### config.mk
export PLATFORM = ihp-sg13g2
export DESIGN_NAME = bus_load_demux_flat
export DESIGN_NICKNAME = d
export VERILOG_FILES = /design/src/rtl/bus_load_demux_if.sv /design/src/rtl/bus_load_demux.sv /design/src/flat_wrapper.sv
export SDC_FILE = /design/constraint.sdc
export NUM_CORES = 2
export LEC_CHECK = 0
export BUFFER_PORTS_ARGS = -buffer_cell sg13g2_buf_4
export CAP_MARGIN = 20
export CORE_AREA = 25 25 634 515
export CTS_BUF_LIST = sg13g2_buf_4 sg13g2_buf_8 sg13g2_buf_16
export DETAILED_ROUTE_END_ITERATION = 7
export DIE_AREA = 0 0 659 540
export GPL_TIMING_DRIVEN = 0
export PLACE_DENSITY = 0.5
export REMOVE_ABC_BUFFERS = 1
export SKIP_CTS_REPAIR_TIMING = 1
export SLEW_MARGIN = 20
export SYNTH_ARGS = -nofsm -noshare
export SYNTH_HDL_FRONTEND = slang
export SYNTH_SLANG_ARGS = --single-unit
### constraint.sdc
create_clock -name clk -period 1.4 [get_ports clk]
set_input_delay 0.14 -clock clk [delete_from_list [all_inputs] [get_ports clk]]
set_output_delay 0.14 -clock clk [all_outputs]
set_load 0.01 [all_outputs]
### src/rtl/bus_load_demux_if.sv
// Bus-side load handshake: word, destination code, valid/ready.
// The master drives the bus word; this block is the slave.
interface bus_load_demux_if #(
   parameter int DATA_W = 32
);
   logic [DATA_W-1:0] bus_contents;
   logic [4:0]        load_sel;
   logic              load_valid;
   logic              load_ready;

   modport master (
      output bus_contents,
      output load_sel,
      output load_valid,
      input  load_ready
   );

   modport slave (
      input  bus_contents,
      input  load_sel,
      input  load_valid,
      output load_ready
   );
endinterface

### src/rtl/bus_load_demux.sv
// Bus write endpoint: capture stage, then commit into a 32-entry bank.
// Registered read port bypasses a same-edge commit.
module bus_load_demux #(
   parameter int          DATA_W        = 32,
   parameter logic [31:0] RESERVED_MASK = 32'hFD10_0000,
   parameter int          CNT_W         = 16
) (
   input  logic                  clk,
   input  logic                  clr,
   bus_load_demux_if.slave       bus,
   input  logic                  hold,
   input  logic [4:0]            rd_sel,
   output logic [DATA_W-1:0]     rd_data,
   output logic [31:0]           load_en,
   output logic                  bad_dest,
   output logic [CNT_W-1:0]      write_count
);

   logic              s1_valid_q, s1_valid_d;
   logic [DATA_W-1:0] s1_data_q, s1_data_d;
   logic [4:0]        s1_sel_q, s1_sel_d;
   logic [DATA_W-1:0] bank_q [32];
   logic [DATA_W-1:0] bank_d [32];
   logic [DATA_W-1:0] rd_data_q, rd_data_d;
   logic [31:0]       load_en_q, load_en_d;
   logic              bad_q, bad_d;
   logic [CNT_W-1:0]  cnt_q, cnt_d;

   logic accept, commit, good;

   assign bus.load_ready = !(s1_valid_q && hold);
   assign accept = bus.load_valid && bus.load_ready;
   assign commit = s1_valid_q && !hold;
   assign good   = commit && !RESERVED_MASK[s1_sel_q];

   always_comb begin
      s1_valid_d = s1_valid_q;
      s1_data_d  = s1_data_q;
      s1_sel_d   = s1_sel_q;
      bank_d     = bank_q;
      load_en_d  = '0;
      bad_d      = bad_q;
      cnt_d      = cnt_q;
      if (commit) s1_valid_d = 1'b0;
      if (accept) begin
         s1_valid_d = 1'b1;
         s1_data_d  = bus.bus_contents;
         s1_sel_d   = bus.load_sel;
      end
      if (good) begin
         bank_d[s1_sel_q] = s1_data_q;
         load_en_d = 32'd1 << s1_sel_q;
         if (cnt_q != '1) cnt_d = cnt_q + 1'b1;
      end else if (commit) begin
         bad_d = 1'b1;
      end
      // Bypass so a read of the destination sees the word being committed
      if (RESERVED_MASK[rd_sel])
         rd_data_d = '0;
      else if (good && s1_sel_q == rd_sel)
         rd_data_d = s1_data_q;
      else
         rd_data_d = bank_q[rd_sel];
   end

   always_ff @(posedge clk or negedge clr) begin
      if (!clr) begin
         s1_valid_q <= 1'b0;
         s1_data_q  <= '0;
         s1_sel_q   <= '0;
         for (int i = 0; i < 32; i++) bank_q[i] <= '0;
         rd_data_q  <= '0;
         load_en_q  <= '0;
         bad_q      <= 1'b0;
         cnt_q      <= '0;
      end else begin
         s1_valid_q <= s1_valid_d;
         s1_data_q  <= s1_data_d;
         s1_sel_q   <= s1_sel_d;
         bank_q     <= bank_d;
         rd_data_q  <= rd_data_d;
         load_en_q  <= load_en_d;
         bad_q      <= bad_d;
         cnt_q      <= cnt_d;
      end
   end

   assign rd_data     = rd_data_q;
   assign load_en     = load_en_q;
   assign bad_dest    = bad_q;
   assign write_count = cnt_q;

endmodule
### src/flat_wrapper.sv
// flat-port wrapper written by rule: the top's interface ports become plain ports
module bus_load_demux_flat 
#(
   parameter int          DATA_W        = 32,
   parameter logic [31:0] RESERVED_MASK = 32'hFD10_0000,
   parameter int          CNT_W         = 16
)
  (clk, clr, hold, rd_sel, rd_data, load_en, bad_dest, write_count, bus_bus_contents, bus_load_sel, bus_load_valid, bus_load_ready);
  bus_load_demux_if #(.DATA_W(DATA_W)) bus_i ();
  input  logic clk;
  input  logic clr;
  input  logic hold;
  input  logic [4:0] rd_sel;
  output logic [DATA_W-1:0] rd_data;
  output logic [31:0] load_en;
  output logic bad_dest;
  output logic [CNT_W-1:0] write_count;
  input wire logic [$bits(bus_i.bus_contents)-1:0] bus_bus_contents;
  input wire logic [$bits(bus_i.load_sel)-1:0] bus_load_sel;
  input wire logic [$bits(bus_i.load_valid)-1:0] bus_load_valid;
  output wire logic [$bits(bus_i.load_ready)-1:0] bus_load_ready;
  assign bus_i.bus_contents = bus_bus_contents;
  assign bus_i.load_sel = bus_load_sel;
  assign bus_i.load_valid = bus_load_valid;
  assign bus_load_ready = bus_i.load_ready;
  bus_load_demux #(.DATA_W(DATA_W), .RESERVED_MASK(RESERVED_MASK), .CNT_W(CNT_W)) u_core (.clk(clk), .clr(clr), .bus(bus_i), .hold(hold), .rd_sel(rd_sel), .rd_data(rd_data), .load_en(load_en), .bad_dest(bad_dest), .write_count(write_count));
endmodule
==> results by group <==
Run status
  • Status: finished with violations
  • Failing checks: max-fanout violations, negative setup slack

Cells and area
  • Area growth from synthesis to layout: 18.9%
  • Commonest cells after routing, fill and taps aside: 880 x mux2_1, 875 x dfrbpq_1, 382 x buf_1, 204 x buf_16, 168 x buf_4
  • Fillers: 18500
  • Final #Nets: 3359
  • Commonest non-fill, non-tap cell in the layout: mux2_1
  • Fraction of layout cells with a size suffix above 1: 18.1%

GRT
  • Global route overflow: 0
  • Vias in the first global route: 26400
  • GRT Overall Usage: 6.70%
  • Initial antenna violation count: 0
  • Largest net degree at the start of global routing: 17
  • First-pass GRT wire length: 258000 um

Min path
  • Hold Crit Class: input port to flip-flop
  • Hold-critical path endpoint: u_core.bad_dest$_DFFE_PN0P_
  • HP Start: hold
  • Hold path depth: 4

STA
  • Minimum clock period: 1540 ps
  • Pins over their fanout limit: 1
  • Worst Slack Setup Final: -140 ps
  • Max Slew Vio Count: 0
  • Setup Viol. Count Final: 144
  • Hold Violations, Final: 0
  • Setup Skew: 15.1 ps
  • Slew @ Worst Pin: 478 ps
  • Post-route setup TNS: -6010 ps
  • Period utilisation layout: 110%
  • Fmax: 649 MHz
  • Slew headroom: 80.9%
  • RSZ-0062 raised after global routing: true

Route
  • Post-DRT Antenna Nets: 0
  • Vias per inst: 7.37
  • Final wirelength: 191000 um
  • Initial DRC count: ~1400
  • Via Count: 24400
  • Pre-antenna DRT Iters: 4
  • Drt drc: 0
  • Routed WL per cell: 57.6 um

Clock network
  • CTS tree: built
  • Clock root buffer: buf_16
  • Latest clock arrival within the worst-skew pair: around 370 ps
  • Max clock buf depth: 3
  • H-tree depth: 4
  • CTS Sinks: between 800 and 900
  • Total CTS buffers: 127
  • Worst-path clk slew: roughly 30 ps

Synth
  • Synth warnings: 1
  • Mapped Area: 73800 um^2
  • Synth Register Bits: 879
  • Post-synthesis sequential area ratio: a little under 60%
  • Synth Instances: 2668
  • Dominant synthesized flop cell: dfrbpq_1
  • Syn_area_per_cell: 27.7 um^2
  • Distinct cells, synth: 39

Floorplanning
  • Core Area: 297000 um^2
  • Tap cell count: 0
  • Row cnt: 129
  • Full die area: 356000 um^2
  • # IOs: 128
  • Initial cell density of the core: 24.9%
  • Die height: 540 um
  • Die X: 659 um

Placement
  • Gpl congestion: 0.470
  • Post-DP HPWL: 138000 um
  • Port bufs: 119

Setup path
  • Crit path kind: flip-flop to flip-flop
  • Worst Path Max Fanout: 8
  • Req. time, crit path: 1650 ps
  • Worst EP arrival: 1790 ps
  • Reg-to-Reg End: u_core.bank_q[823]$_DFFE_PN0P_
  • Crit end category: flip-flop
  • RR Startpoint: u_core.s1_valid_q$_DFFE_PN0P_
  • Worst R2R Path Depth: 10
  • Worst setup SP type: flip-flop
  • FF-to-FF setup slack: -140 ps

Pwr
  • Switch Pwr: 14.6 mW
  • Clock power frac: 25.7%
  • Worst vdd ir: 16.5 mV
  • P_int: approximately 67 mW
  • Switching share of power: 17.9%
  • Comb power frac: 13.9%
  • Power, Total: 81.7 mW
  • P_leak: 13800 nW
  • PwrDens: 931 nW/um^2
  • Power share of the sequential group: 60.4%

Job
  • Max-cap violation count: 0
-- power groups by stage --
stage | clock network, mW | logic, mW | registers [mW]
floorplan | 0 | 7.44 | 48.8
global placement | 0 | 10.1 | 50.8
detailed placement | 0 | 10.9 | 49.5
CTS | 21.0 | 10.9 | 49.3
global route | 21.9 | 12.3 | 49.9
finish | 21.0 | 11.4 | 49.3
-- area by class of cell --
type | count | area, um^2 | share of cell area [%]
sequential | 879 | 43100 | 49.1
multi-input combinational | 1448 | 26400 | 30.0
timing repair buffer | 827 | 12300 | 14.0
clock buffer | 129 | 5850 | 6.67
inverter | 22 | 138 | 0.157
tie | 8 | 58.1 | 0.0661
clock inverter | 1 | 5.44 | 0.00620
antenna | 1 | 5.44 | 0.00620
-- logic make-up (layout without fill, tap and decap cells) --
logic type / after synthesis / in the layout / share of synthesized area [%]
AND/OR/NAND/NOR: 174 / 174 / 2.26
flip-flops: 879 / 879 / 58.3
buffers and inverters: 340 / 979 / 6.10
XOR/XNOR: 15 / 15 / 0.295
other: 1 / 9 / 0.00983
AO/OA/AOI/OAI: 217 / 217 / 3.15
multiplexers: 1042 / 1042 / 29.8
-- flip-flops by register name, summed over array words and instances (netlist names) --
register / cells
u_core.load_en: 24
u_core.s1_sel_q: 5
u_core.s1_data_q: 32
u_core.bank_q: 768
u_core.rd_data: 32
u_core.write_count: 16
u_core.s1_valid_q: 1
u_core.bad_dest: 1
-- synthesized netlist by cell type, types with 24 or more instances --
cell type	count	area (um^2)
a21o_1	28	356
mux4_1	156	5940
a21oi_1	44	399
buf_8	91	2150
o21ai_1	56	508
a22oi_1	63	683
a221oi_1	24	348
mux2_1	886	16100
buf_1	121	878
buf_2	40	363
buf_4	65	943
nor2_1	25	181
dfrbpq_1	879	43100
-- worst max-delay path, cell delays in order (launching register included) --
cell and delay (ps):
dfrbpq_1 180, nor2b_2 210, nand3_1 150, buf_4 130
buf_2 80, nor2_2 110, buf_8 140, buf_16 80
buf_16 90, buf_16 90, mux2_1 160
-- metrics by stage --
step / area, um^2 / std cells / worst slack [ps] / util (%) / hold WS (ps)
global route: 87800 / 3314 / -209 / 29.6 / 87.4
detailed placement: 75300 / 3039 / -2780 / 25.4 / 287
global placement: 71200 / 2476 / -5580 / 24.0 / 283
floorplan: 69500 / 2357 / -1250 / - / 237
finish: 87800 / 3315 / -140 / 29.6 / 143
CTS: 81100 / 3169 / -2330 / 27.4 / -144
-- layer usage --
layer / wire, um / GRT usage, % / vias up / share of wire, %
Metal1: - / - / 12000 / -
Metal2: 95400 / 14.9 / 12100 / 50
Metal3: 92600 / 12.0 / 351 / 49
Metal4: 2890 / 0.136 / 3 / 1.5
Metal5: 14 / 0 / - / 0.0073
-- worst max path at each step --
| stage | startpoint | end | slack [ps] |
|---|---|---|---|
| after global placement | rd_sel[0] | u_core.rd_data[30]$_DFF_PN0_ | -5580 |
| after global routing | u_core.s1_valid_q$_DFFE_PN0P_ | u_core.bank_q[801]$_DFFE_PN0P_ | -210 |
| after detailed placement | rd_sel[1] | u_core.rd_data[30]$_DFF_PN0_ | -2780 |
| after floorplan | u_core.s1_valid_q$_DFFE_PN0P_ | u_core.bank_q[960]$_DFFE_PN0P_ | -1250 |
| final | u_core.s1_valid_q$_DFFE_PN0P_ | u_core.bank_q[823]$_DFFE_PN0P_ | -140 |
| after CTS | rd_sel[1] | u_core.rd_data[30]$_DFF_PN0_ | -2330 |
No activity file was read; power rests on OpenSTA's default activity.
